==> config.mk <==
export PLATFORM = ihp-sg13g2
export DESIGN_NAME = i2c_reg_slave
export DESIGN_NICKNAME = d
export VERILOG_FILES = /design/src/rtl/i2c_pkg.sv /design/src/rtl/i2c_line_sync.sv /design/src/rtl/i2c_reg_slave.sv
export SDC_FILE = /design/constraint.sdc
export NUM_CORES = 1
export LEC_CHECK = 0
export ABC_AREA = 1
export BUFFER_PORTS_ARGS = -buffer_cell sg13g2_buf_4
export CORE_ASPECT_RATIO = 0.8
export CORE_MARGIN = 20
export CORE_UTILIZATION = 45
export CTS_CLUSTER_SIZE = 6
export DETAILED_ROUTE_END_ITERATION = 10
export PLACE_DENSITY = 0.73
export SLEW_MARGIN = 40
export SYNTH_ARGS = -nofsm -noshare
export SYNTH_HDL_FRONTEND = slang
export SYNTH_HIERARCHICAL = 1
export SYNTH_SLANG_ARGS = --single-unit
==> constraint.sdc <==
create_clock -name sys_clk -period 1.3 [get_ports sys_clk]
set_input_delay 0.325 -clock sys_clk [delete_from_list [all_inputs] [get_ports sys_clk]]
set_output_delay 0.325 -clock sys_clk [all_outputs]
set_load 0.005 [all_outputs]
==> src/rtl/i2c_pkg.sv <==
// Shared I2C definitions: slave FSM state type, byte framing constants and
// a small state classification helper. Intended to be shared with i2c_write.
`timescale 1ns/1ps

package i2c_pkg;

    typedef enum logic [2:0] {
        IDLE,
        ADDR,
        ADDR_ACK,
        REG,
        REG_ACK,
        DATA,
        DATA_ACK,
        IGNORE
    } i2c_slave_state_t;

    localparam int unsigned I2C_BITS_PER_BYTE = 8;
    localparam logic        I2C_RW_WRITE      = 1'b0;

    // States that shift in bits; a STOP in one of these with bits pending is a truncated frame
    function automatic logic is_byte_state(input i2c_slave_state_t s);
        return (s == ADDR) || (s == REG) || (s == DATA);
    endfunction

endpackage

==> src/rtl/i2c_line_sync.sv <==
// One bus line into the sys_clk domain: 2-flop synchroniser (preset to the
// idle-high bus level), optional stability filter, and rise/fall detect.
// Build option: define I2C_FILTER_EN to insert the FILTER_LEN-sample filter.
// Edge outputs are combinational from the last stage, so a pin change is acted
// on by the consumer 3 sys_clk later (3+FILTER_LEN with the filter).
`timescale 1ns/1ps

module i2c_line_sync #(
    parameter int unsigned FILTER_LEN = 4
) (
    input  logic sys_clk,
    input  logic rst,
    input  logic i_line,
    output logic o_level,
    output logic o_rise,
    output logic o_fall
);

`ifdef I2C_FILTER_EN
    localparam bit FILTER_ON = 1'b1;
`else
    localparam bit FILTER_ON = 1'b0;
`endif

    logic r_sync1;
    logic r_sync2;
    logic r_prev;
    logic w_level;

    // Two-stage synchroniser, idles high like the bus
    always_ff @(posedge sys_clk or negedge rst) begin
        if (!rst) begin
            r_sync1 <= 1'b1;
            r_sync2 <= 1'b1;
        end else begin
            r_sync1 <= i_line;
            r_sync2 <= r_sync1;
        end
    end

    generate
        if (FILTER_ON && (FILTER_LEN > 1)) begin : g_filter
            localparam int unsigned     CNT_W    = $clog2(FILTER_LEN);
            localparam logic [CNT_W-1:0] CNT_LOAD = CNT_W'(FILTER_LEN - 1);

            logic             r_filt;
            logic [CNT_W-1:0] r_cnt;

            // Down-counter runs while the input disagrees with the held level;
            // the level flips only when FILTER_LEN consecutive samples disagree
            always_ff @(posedge sys_clk or negedge rst) begin
                if (!rst) begin
                    r_filt <= 1'b1;
                    r_cnt  <= CNT_LOAD;
                end else if (r_sync2 == r_filt) begin
                    r_cnt <= CNT_LOAD;
                end else if (r_cnt == '0) begin
                    r_filt <= r_sync2;
                    r_cnt  <= CNT_LOAD;
                end else begin
                    r_cnt <= r_cnt - 1'b1;
                end
            end

            assign w_level = r_filt;
        end else begin : g_bypass
            assign w_level = r_sync2;
        end
    endgenerate

    // Previous level for edge detection
    always_ff @(posedge sys_clk or negedge rst) begin
        if (!rst) begin
            r_prev <= 1'b1;
        end else begin
            r_prev <= w_level;
        end
    end

    assign o_level = w_level;
    assign o_rise  = w_level & ~r_prev;
    assign o_fall  = ~w_level & r_prev;

endmodule

==> src/rtl/i2c_reg_slave.sv <==
// Write-only I2C register target, oversampled in the sys_clk domain.
// Accepts START, addr+W, register byte, data bytes..., STOP and emits one
// reg_wr strobe per data byte with an auto-incrementing register pointer.
// Never drives SCL. Build option: I2C_FILTER_EN (line glitch filter).
//
// state    | meaning
// ---------+-----------------------------------------------------------
// IDLE     | bus free or unaddressed, waiting for START
// ADDR     | shifting in 7-bit address + R/W
// ADDR_ACK | address matched, driving ACK for one SCL low/high period
// REG      | shifting in register pointer byte
// REG_ACK  | acknowledging register pointer
// DATA     | shifting in data byte
// DATA_ACK | acknowledging data byte (strobe already issued)
// IGNORE   | not for us (other address or read), wait for START/STOP
`timescale 1ns/1ps

module i2c_reg_slave
    import i2c_pkg::*;
#(
    parameter logic [6:0]  SLAVE_ADDR = 7'h1A,
    parameter int unsigned FILTER_LEN = 4
) (
    input  logic       sys_clk,
    input  logic       rst,
    input  logic       scl_in,
    input  logic       sda_in,
    output logic       sda_oe,
    output logic [7:0] reg_addr,
    output logic [7:0] reg_data,
    output logic       reg_wr,
    output logic       busy,
    output logic       err
);

    localparam logic [2:0] LAST_BIT = 3'(I2C_BITS_PER_BYTE - 1);

    logic w_scl_lvl, w_scl_rise, w_scl_fall;
    logic w_sda_lvl, w_sda_rise, w_sda_fall;
    logic w_start, w_stop;
    logic [7:0] w_byte;

    i2c_slave_state_t r_state, w_state_nxt;
    logic [2:0] r_bit_cnt, w_bit_cnt_nxt;
    logic [6:0] r_shift, w_shift_nxt;
    logic       r_bit_pend, w_bit_pend_nxt;
    logic       r_ack_half, w_ack_half_nxt;
    logic       r_inc_pend, w_inc_pend_nxt;
    logic       r_sda_oe, w_sda_oe_nxt;
    logic       r_busy, w_busy_nxt;
    logic       r_err, w_err_nxt;
    logic       r_reg_wr, w_reg_wr_nxt;
    logic [7:0] r_reg_addr, w_reg_addr_nxt;
    logic [7:0] r_reg_data, w_reg_data_nxt;

    i2c_line_sync #(.FILTER_LEN(FILTER_LEN)) u_scl_sync (
        .sys_clk (sys_clk),
        .rst     (rst),
        .i_line  (scl_in),
        .o_level (w_scl_lvl),
        .o_rise  (w_scl_rise),
        .o_fall  (w_scl_fall)
    );

    i2c_line_sync #(.FILTER_LEN(FILTER_LEN)) u_sda_sync (
        .sys_clk (sys_clk),
        .rst     (rst),
        .i_line  (sda_in),
        .o_level (w_sda_lvl),
        .o_rise  (w_sda_rise),
        .o_fall  (w_sda_fall)
    );

    assign w_start = w_sda_fall & w_scl_lvl;
    assign w_stop  = w_sda_rise & w_scl_lvl;
    assign w_byte  = {r_shift, w_sda_lvl};

    // Next-state and output decode; START/STOP pre-empt any SCL edge in the same cycle
    always_comb begin
        w_state_nxt    = r_state;
        w_bit_cnt_nxt  = r_bit_cnt;
        w_shift_nxt    = r_shift;
        w_bit_pend_nxt = r_bit_pend;
        w_ack_half_nxt = r_ack_half;
        w_inc_pend_nxt = 1'b0;
        w_sda_oe_nxt   = r_sda_oe;
        w_busy_nxt     = r_busy;
        w_err_nxt      = r_err;
        w_reg_wr_nxt   = 1'b0;
        w_reg_addr_nxt = r_reg_addr;
        w_reg_data_nxt = r_reg_data;

        if (r_inc_pend) begin
            w_reg_addr_nxt = r_reg_addr + 8'd1;
        end

        if (w_scl_fall) begin
            w_bit_pend_nxt = 1'b0;
        end

        if (w_start) begin
            w_state_nxt    = ADDR;
            w_bit_cnt_nxt  = '0;
            w_bit_pend_nxt = 1'b0;
            w_ack_half_nxt = 1'b0;
            w_sda_oe_nxt   = 1'b0;
            w_err_nxt      = 1'b0;
        end else if (w_stop) begin
            // The SCL rise that sets up a STOP is sampled like a bit; it only
            // becomes a real bit once SCL falls again, so it is not counted here.
            if (is_byte_state(r_state) &&
                ((r_bit_cnt - {2'b00, r_bit_pend}) != 3'd0)) begin
                w_err_nxt = 1'b1;
            end
            w_state_nxt    = IDLE;
            w_bit_cnt_nxt  = '0;
            w_bit_pend_nxt = 1'b0;
            w_ack_half_nxt = 1'b0;
            w_sda_oe_nxt   = 1'b0;
            w_busy_nxt     = 1'b0;
        end else begin
            case (r_state)
                ADDR, REG, DATA: begin
                    if (w_scl_rise) begin
                        w_shift_nxt    = w_byte[6:0];
                        w_bit_cnt_nxt  = r_bit_cnt + 3'd1;
                        w_bit_pend_nxt = 1'b1;
                        if (r_bit_cnt == LAST_BIT) begin
                            if (r_state == ADDR) begin
                                if ((w_byte[7:1] == SLAVE_ADDR) && (w_byte[0] == I2C_RW_WRITE)) begin
                                    w_state_nxt = ADDR_ACK;
                                    w_busy_nxt  = 1'b1;
                                end else begin
                                    w_state_nxt = IGNORE;
                                    w_busy_nxt  = 1'b0;
                                end
                            end else if (r_state == REG) begin
                                w_reg_addr_nxt = w_byte;
                                w_state_nxt    = REG_ACK;
                            end else begin
                                w_reg_data_nxt = w_byte;
                                w_reg_wr_nxt   = 1'b1;
                                w_inc_pend_nxt = 1'b1;
                                w_state_nxt    = DATA_ACK;
                            end
                        end
                    end
                end
                ADDR_ACK, REG_ACK, DATA_ACK: begin
                    if (w_scl_fall) begin
                        if (!r_ack_half) begin
                            w_sda_oe_nxt   = 1'b1;
                            w_ack_half_nxt = 1'b1;
                        end else begin
                            w_sda_oe_nxt   = 1'b0;
                            w_ack_half_nxt = 1'b0;
                            w_state_nxt    = (r_state == ADDR_ACK) ? REG : DATA;
                        end
                    end
                end
                default: begin
                end
            endcase
        end
    end

    // State and output registers
    always_ff @(posedge sys_clk or negedge rst) begin
        if (!rst) begin
            r_state    <= IDLE;
            r_bit_cnt  <= '0;
            r_shift    <= '0;
            r_bit_pend <= 1'b0;
            r_ack_half <= 1'b0;
            r_inc_pend <= 1'b0;
            r_sda_oe   <= 1'b0;
            r_busy     <= 1'b0;
            r_err      <= 1'b0;
            r_reg_wr   <= 1'b0;
            r_reg_addr <= '0;
            r_reg_data <= '0;
        end else begin
            r_state    <= w_state_nxt;
            r_bit_cnt  <= w_bit_cnt_nxt;
            r_shift    <= w_shift_nxt;
            r_bit_pend <= w_bit_pend_nxt;
            r_ack_half <= w_ack_half_nxt;
            r_inc_pend <= w_inc_pend_nxt;
            r_sda_oe   <= w_sda_oe_nxt;
            r_busy     <= w_busy_nxt;
            r_err      <= w_err_nxt;
            r_reg_wr   <= w_reg_wr_nxt;
            r_reg_addr <= w_reg_addr_nxt;
            r_reg_data <= w_reg_data_nxt;
        end
    end

    assign sda_oe   = r_sda_oe;
    assign reg_addr = r_reg_addr;
    assign reg_data = r_reg_data;
    assign reg_wr   = r_reg_wr;
    assign busy     = r_busy;
    assign err      = r_err;

endmodule

==> results.yml, run 1 <==
run_status:
  status: "complete, no violations"
sta:
  drv_slew: 0
  tightest_slew_ns: 0.2273
  drv_fanout: 0
  fin_ws_ns: 0.1465
  max_freq_mhz: 866.9
  min_period_over_period_pct: 88.73
  fin_skew_ns: 0.002960
  setup_viol: 0
  period_minus_slack_ns: 1.154
  slew_headroom_pct: 90.94
  final_hold_viol_count: 0
  fin_setup_tns_ns: 0
  grt_setup_unrepaired: "no"
worst_setup_path:
  crit_fanout: 8
  cp_common_cell: "nor2_1"
  crit_family: "simple AND/OR/NAND/NOR gates"
  cp_cell_sequence: "inv_4 -> nor2_2 -> nand2_1 -> nand2_2 -> inv_1 -> nand3_1 -> nand3_1 -> buf_4 -> nor2_1 -> nor2_1 -> nor2_1"
  startpoint_type: "register"
  path_class: "register to register"
  cpPeakStageDelay_ns: 0.23
  crit_arrival_ns: 1.26
  critPathSlowestCell: "dfrbpq_1"
  end_kind: "register"
  worstPathRequired_ns: 1.41
  path_buf_inv: 3
drt:
  routedWlPerCell_um: 21.28
  ant_nets: 0
  drc: 0
  vias: 1443
  finalWirelength_mm: 5.321
  vias_per_cell: 5.772
  first_pass_iters: 4
  first_iter_violations: 42
floorplanning:
  start_util_pct: 48.45
  die_w_um: 136.3
  dieHeight_um: 117.1
  fp.coreArea_um2: 6895
  n_tap_cell: 0
  rows: 19
  die_area_um2: 15960
  ios: 24
power:
  powerDensity_nw_per_um2: 784.5
  peakVddDrop_mv: 6.543
  leakage_nw: 210.0
placement:
  hpwl_mm: 4.142
  gp_congestion: 0.4745
  portBuffers: 23
  post-place-ws_ns: 0.1347
  dpl_cell_area_um2: 3729
  dpl.cell_count: 240
global_route:
  grt_usage_pct: 4.831
  grt_pass1_wl_mm: 8.344
  grt_pass1_vias: 1472
  antenna_found_initial: 0
  grt_max_degree: 9
  globalRouteOverflowTotal: 0
clock_tree:
  cts_buffers: 9
  cts_resized: 0
  cts_tree: "done"
  path_clk_slew_ns: 0.04
  cts_sinks: 40
  htreeDepth: 3
  clk_path_buf_depth: 2
  clockRootBuffer: "buf_4"
  clock_latency_ns: 0.23
final_layout:
  seq_area_um2: 1960
  multi_input_area_um2: 1147
  fillCellCount: 383
  final_layout_size_suffix_gt1_share_pct: 19.20
  final_cells: 250
  design_area_um2: 3874
  areaGrowthSynthToFinish_pct: 15.97
  n_antenna_cell: 0
  fin_nets: 256
  final_common_cell: "dfrbpq_1"
  final_cell_mix: "dfrbpq_1 (40), nand2_1 (35), buf_4 (33), inv_1 (29), o21ai_1 (29)"
synthesis:
  synth_cell_types: 25
  synth_top_area_share_pct: 58.66
  syn_area_um2: 3340
  synthCells: 208
  synth_warnings: 5
  synth_seq_cells: 40
  seq_area_frac_synth_pct: 58.66
  synth_largest_area_cell: "dfrbpq_1"
  syn-num-nets: 212
  synth_area_leaders: "dfrbpq_1 (59%), o21ai_1 (7.9%), nand2_1 (7.6%)"
  syn_avg_cell_area_um2: 16.06
job:
  maxCapViolations: 0
worst_hold_path:
  hold_class: "register to register"
## routing by layer
layer / wire length, um / vias up / track usage [%]
Metal5: 0 / - / 0
Metal3: 2650 / 12 / 8.933
Metal4: 23 / 0 / 0
Metal1: - / 787 / -
Metal2: 2647 / 644 / 10.49
## path summary, 6_finish.rpt
kind | slack (ns) | start | cells after the start | to
hold / removal | 0.19 | u_sda_sync/r_sync1 | 0 | u_sda_sync/o_level
hold reg to reg | 0.19 | u_sda_sync/r_sync1 | 0 | u_sda_sync/o_level
min in group asynchronous | 0.30 | rst | 1 | reg_data[4]
max in group asynchronous | 0.70 | rst | 2 | u_scl_sync/r_prev
setup / recovery | 0.15 | u_sda_sync/o_level | 11 | r_state[2]
setup reg to reg | 0.15 | u_sda_sync/o_level | 11 | r_state[2]
## cell families (layout without fill, tap and decap cells)
group           after synthesis  after routing  synth area share [%]
flops                        40             40                 58.66
simple gates                 90             90                 22.49
xor+xnor                      2              2                0.8691
buf+inv                      37             79                 7.007
compound gates               39             39                 10.97
## report_power, final
part | internal (mW) | switching, mW
clock | 0.253 | 0.258
combinational | 0.211 | 0.298
sequential | 1.92 | 0.0947
total | 2.39 | 0.651
## stage by stage
| step | hold WS [ns] | total power, mW | util, % |
|---|---|---|---|
| 2_1_floorplan | 0.1836 | 2.349 | - |
| 3_3_place_gp | 0.1847 | 2.512 | 54.08 |
| 3_5_place_dp | 0.1863 | 2.515 | 54.08 |
| 4_1_cts | 0.1935 | 3.029 | 55.97 |
| 5_1_grt | 0.1911 | 3.181 | 56.18 |
| 6_report | 0.1922 | 3.039 | 56.18 |
## worst reg2reg max path, stage delays in order (launching register included)
cell,delay (ns)
dfrbpq_1,0.23
inv_4,0.05
nor2_2,0.04
nand2_1,0.11
nand2_2,0.11
inv_1,0.10
nand3_1,0.07
nand3_1,0.08
buf_4,0.10
nor2_1,0.06
nor2_1,0.04
nor2_1,0.05
## synth_stat cells (all sizes together)
master	number
nand2b	4
buf	3
nand4	2
inv	34
xnor2	1
nor2	22
and2	1
a21oi	8
nor3	3
nor2b	2
a21o	2
o21ai	29
xor2	1
dfrbpq	40
nand3	16
nand3b	1
nand2	38
or2	1
## state kept, by name, indices dropped and copies added, names as in the netlist
register,cells
u_scl_sync/r_sync1,1
reg_wr,1
r_bit_pend,1
u_sda_sync/r_sync1,1
busy,1
u_sda_sync/o_level,1
u_scl_sync/r_prev,1
reg_data,8
err,1
u_sda_sync/r_prev,1
r_shift,7
r_state,3
u_scl_sync/o_level,1
sda_oe,1
reg_addr,8
r_bit_cnt,3
## timing repair
action,CTS,global route
setup endpoints to repair,0,1
hold buffers,0,0
setup buffers,0,1
## final cells by class
type,instances,share of cell area [%]
inverter,34,5.199
timing repair buffer,36,11.24
clock buffer,9,3.372
multi-input combinational,131,29.60
sequential,40,50.59
Note: power is estimated with default switching activity, not from simulation.
==> inputs of run 2 (changes only) <==
- ABC_AREA: 1 -> 0
- CORE_MARGIN: 20 -> unset
- CTS_CLUSTER_DIAMETER: unset -> 30
==> run 2 against run 1 <==
Hold slack improved by 0.0026 ns. Final cell count decreased by 14%. Register-to-register slack got worse by 0.03 ns. Clock skew increased by 0.0022 ns. Clock power decreased by 1%. Critical path depth decreased by 4.
==> results.yml, run 2 <==
worst_setup_path:
  startpoint_type: "register"
  cpPeakStageDelay_ns: 0.20
  end_kind: "register"
  ff2ff_setup_slack_ns: 0.12
  worstPathRequired_ns: 1.39
  crit_fanout: 6
  cp_cell_sequence: "nor2b_2 -> o21ai_1 -> nand4_1 -> buf_2 -> buf_1 -> nor2_1 -> a21oi_1"
  r2r_start: "u_sda_sync/o_level"
  crit_arrival_ns: 1.27
  rr_worst_depth: 7
  path_class: "register to register"
  critPathSlowestCell: "dfrbpq_1"
  r2r_end: "reg_addr[1]"
power:
  powerDensity_nw_per_um2: 709.7
  leakage_nw: 234.6
  peakVddDrop_mv: 5.661
drt:
  vias: 1387
  finalWirelength_mm: 5.398
  first_pass_iters: 4
  first_iter_violations: 149
  routedWlPerCell_um: 25.22
  drc: 0
  vias_per_cell: 6.481
  ant_nets: 0
global_route:
  grt_usage_pct: 5.205
  globalRouteOverflowTotal: 0
  grt_pass1_wl_mm: 8.568
  grt_pass1_vias: 1411
  antenna_found_initial: 0
  grt_max_degree: 9
sta:
  min_period_over_period_pct: 90.75
  max_freq_mhz: 847.6
  fin_setup_tns_ns: 0
  drv_fanout: 0
  fin_skew_ns: 0.005154
  drv_slew: 0
  period_minus_slack_ns: 1.180
  whs_ns: 0.1948
  tightest_slew_ns: 0.3072
  slew_headroom_pct: 87.75
  grt_setup_unrepaired: "no"
  final_hold_viol_count: 0
  setup_viol: 0
placement:
  gp_congestion: 0.5169
  hpwl_mm: 4.109
  dpl.cell_count: 202
  portBuffers: 23
synthesis:
  synth_seq_cells: 40
  synth_top_area_share_pct: 57.66
  synth_area_leaders: "dfrbpq_1 (58%), mux2_1 (8.0%), a21oi_1 (3.7%)"
  seq_area_frac_synth_pct: 57.66
  syn_area_um2: 3398
  syn-num-nets: 173
  ys.flop_type: "dfrbpq_1"
  yosys-top-cells-count: "dfrbpq_1 (40), mux2_1 (15), a21oi_1 (14)"
  synthCells: 169
  synth_warnings: 5
  yosysMostFrequentCell: "dfrbpq_1"
  synth_cell_types: 30
  syn_avg_cell_area_um2: 20.11
  synth_largest_area_cell: "dfrbpq_1"
clock_tree:
  cts_sinks: 40
  cts_buffers: 9
  holdBufCountCts: 0
  cts_tree: "done"
  cts_resized: 0
  clockRootBuffer: "buf_4"
  path_clk_slew_ns: 0.04
  clock_latency_ns: 0.22
  htreeDepth: 3
  clk_path_buf_depth: 2
floorplanning:
  die_w_um: 132.2
  dieHeight_um: 112.7
  n_tap_cell: 0
  ios: 24
  rows: 20
  die_area_um2: 14900
  start_util_pct: 46.59
  fp.coreArea_um2: 7294
final_layout:
  final_layout_size_suffix_gt1_share_pct: 20.56
  n_antenna_cell: 0
  final_cells: 214
  areaGrowthSynthToFinish_pct: 14.79
  final_cell_mix: "dfrbpq_1 (40), buf_4 (32), buf_1 (16), mux2_1 (15), a21oi_1 (14)"
  fillCellCount: 397
  final_common_cell: "dfrbpq_1"
  fin_nets: 220
worst_hold_path:
  worstHoldStart: "u_sda_sync/r_sync1"
  hold_end: "u_sda_sync/o_level"
  hold_class: "register to register"
  holdPathStages: 0
job:
  maxCapViolations: 0
run_status:
  status: "complete, no violations"
[run 2: changes by cell type in the layout (fill, tap and decap cells not counted), moves of 5 or more]
cell and change:
a21oi_1 +7, inv_1 -20, mux2_1 +15, nand2_1 -28, nand3_1 -12, nor2_1 -5, nor2b_1 +5, o21ai_1 -25
xor2_1 +6
[run 2: cell type report]
cell class                 count  area, um2  share of cell area, %
timing repair buffer          43      486.3                  12.47
clock buffer                   9      130.6                  3.349
inverter                       9      48.99                  1.256
sequential                    40       1960                  50.23
multi-input combinational    113       1276                  32.70
[run 2: what timing repair did]
action                                 in CTS  in global routing
setup endpoints to repair                   0                  8
endpoints found under the hold margin       0                  0
setup buffers                               0                  3
[run 2: per-stage QoR]
step	worst slack [ns]	total power, mW	cell area, um2	utilization [%]
floorplan	0.2566	2.162	3398	-
global placement	0.1776	2.268	3747	51.37
detailed placement	0.1415	2.283	3747	51.37
CTS	0.1157	2.788	3877	53.16
global route	0.02991	2.876	3901	53.48
finish	0.1202	2.769	3901	53.48
[run 2: critical path, delay by kind of cell (launching register included)]
| kind | cells | cell delay, ns |
|---|---|---|
| compound gates | 2 | 0.25 |
| buf+inv | 2 | 0.25 |
| simple gates | 3 | 0.35 |
| flops | 1 | 0.20 |
[run 2: report_power, final]
part / internal [mW] / switching (mW) / total, mW
clock network: 0.253 / 0.253 / 0.506
logic: 0.151 / 0.123 / 0.274
registers: 1.87 / 0.114 / 1.99
total: 2.28 / 0.491 / 2.77
[run 2: cell families (layout without fill, tap and decap cells)]
logic type,count (synthesis),in the layout,synth area share [%]
simple gates,64,64,18.10
flops,40,40,57.66
compound gates,22,22,6.298
buf+inv,16,61,4.805
mux,15,15,8.009
xor+xnor,12,12,5.126
[run 2: routing by layer]
metal | global-route usage [%] | part of all wire (%) | wire length (um) | vias up
Metal1 | - | - | - | 711
Metal3 | 7.678 | 42 | 2265 | 47
Metal4 | 0.1963 | 4.4 | 236 | 3
Metal5 | 0 | 0.13 | 7 | -
Metal2 | 13.87 | 54 | 2889 | 626
[run 2: how the worst max path moves through the flow]
stage,slack [ns],startpoint,to
after global routing,0.03,u_sda_sync/o_level,reg_addr[7]
final,0.12,u_sda_sync/o_level,reg_addr[1]
after detailed placement,0.14,u_sda_sync/o_level,reg_addr[7]
after global placement,0.18,u_scl_sync/r_prev,reg_addr[7]
after floorplan,0.26,u_scl_sync/r_prev,reg_addr[5]
after CTS,0.12,u_sda_sync/o_level,reg_addr[1]
==> inputs of run 3 (changes only) <==
- CORE_UTILIZATION: 45 -> 34
- PLACE_DENSITY: 0.73 -> unset
- clock period: 1.3 -> 1 ns (I/O delays scaled with it)
==> run 3 against run 2 <==
The run now ends with negative setup slack unresolved. Combinational power grew 85%. Non-clock buffer count grew 29. Hold slack lost 0.055 ns. Largest power group unchanged.
==> results.yml, run 3 (synthesis results as in run 2) <==
run_status:
  status: "finished with violations"
  failed_checks: "negative setup slack"
clock_tree:
  clk_path_buf_depth: 2
  htreeDepth: 3
  path_clk_slew_ns: 0.04
  cts_sinks: 40
  holdBufCountCts: 0
  cts_tree: "done"
  clock_latency_ns: 0.23
  cts_buffers: 9
  clockRootBuffer: "buf_4"
worst_setup_path:
  crit_fanout: 4
  worstPathRequired_ns: 1.11
  crit_start: "u_scl_sync/r_prev"
  path_class: "register to register"
  crit_arrival_ns: 1.17
  r2r_start: "u_scl_sync/r_prev"
  end_kind: "register"
  startpoint_type: "register"
floorplanning:
  fp.coreArea_um2: 9682
  start_util_pct: 35.10
  rows: 23
  die_w_um: 146.8
  dieHeight_um: 124.4
  die_area_um2: 18260
  n_tap_cell: 0
  ios: 24
sta:
  fin_skew_ns: 0.006538
  drv_fanout: 0
  setup_viol: 19
  fin_ws_ns: -0.05994
  min_period_over_period_pct: 106.0
  grt_setup_unrepaired: "yes"
  drv_slew: 0
  tightest_slew_ns: 0.2256
  period_minus_slack_ns: 1.060
  slew_headroom_pct: 91.00
  max_freq_mhz: 943.4
  final_hold_viol_count: 0
placement:
  gp_congestion: 0.4552
  portBuffers: 23
  hpwl_mm: 4.041
  dpl_cell_area_um2: 3977
  dpl.cell_count: 229
final_layout:
  fin_nets: 249
  areaGrowthSynthToFinish_pct: 26.00
  n_antenna_cell: 0
  design_area_um2: 4282
  final_cells: 243
  final_cell_mix: "dfrbpq_1 (39), buf_4 (34), buf_1 (32), mux2_1 (15), a21oi_1 (11)"
  final_common_cell: "dfrbpq_1"
  fillCellCount: 579
  final_layout_size_suffix_gt1_share_pct: 28.81
power:
  powerDensity_nw_per_um2: 859.6
  peakVddDrop_mv: 10.49
  leakage_nw: 365.5
  total_power_mw: 3.681
worst_hold_path:
  hold_class: "primary input to register"
  worstHoldStart: "scl_in"
drt:
  routedWlPerCell_um: 22.12
  drc: 0
  vias_per_cell: 5.774
  first_iter_violations: 96
  finalWirelength_mm: 5.376
  ant_nets: 0
  vias: 1403
  first_pass_iters: 4
global_route:
  globalRoutemetal2Util_pct: 9.932
  globalRouteOverflowTotal: 0
  grtUsagemetal3_pct: 7.524
  grt_pass1_wl_mm: 8.654
  grt_use_metal4_pct: 0
  grt_usage_pct: 4.299
  antenna_found_initial: 0
  busiest_layer: "Metal2"
  grt_max_degree: 9
  grt_pass1_vias: 1484
job:
  maxCapViolations: 0
## run 3: cell count changes in the layout (fill, tap and decap cells not counted), sizes merged
cell and delta:
buf +29
## run 3: report_power, final
part	switching, mW	internal (mW)
logic	0.248	0.259
clock network	0.330	0.329
registers	0.0780	2.44
## run 3: worst paths after layout
| check | slack [ns] | cells past startpoint | endpoint |
|---|---|---|---|
| setup / recovery | -0.06 | 5 | reg_data[3] |
| hold reg to reg | 0.20 | 0 | u_sda_sync/o_level |
| min in group asynchronous | 0.23 | 1 | sda_oe |
| max in group asynchronous | 0.47 | 3 | r_shift[4] |
| setup reg to reg | -0.06 | 5 | reg_data[3] |
| hold / removal | 0.14 | 2 | u_scl_sync/r_sync1 |
## run 3: final cells by class
| type | count | area (um2) | area share (%) |
|---|---|---|---|
| inverter | 9 | 50.80 | 1.186 |
| clock buffer | 9 | 130.6 | 3.051 |
| sequential | 40 | 1961 | 45.81 |
| multi-input combinational | 113 | 1321 | 30.85 |
| timing repair buffer | 72 | 818.3 | 19.11 |
## run 3: through the flow
stage,hold slack (ns),utilization (%),TNS (ns),setup slack (ns)
after floorplan,0.1836,-,-0.001571,-0.001571
after global placement,0.1847,41.08,-0.2615,-0.03224
after detailed placement,0.1880,41.08,-0.5423,-0.04954
after CTS,0.1305,43.40,-0.5623,-0.04969
after global routing,0.1109,44.23,-2.727,-0.1500
final,0.1402,44.23,-0.7735,-0.05994
## run 3: what timing repair did
action	CTS	global route
pin swaps	4	4
setup buffers	2	4
gates resized for setup	14	12
endpoints found under the setup margin	23	34
## run 3: per-layer routing
metal	up-vias	wire length, um
Metal1	761	-
Metal2	620	2606
Metal3	22	2685
Metal4	0	84
Metal5	-	0
## run 3: critical path, cell delays in order (launching register included)
cell	delay, ns
dfrbpq_1	0.18
nor2b_2	0.12
and4_2	0.21
nand4_1	0.15
buf_2	0.14
mux2_1	0.14
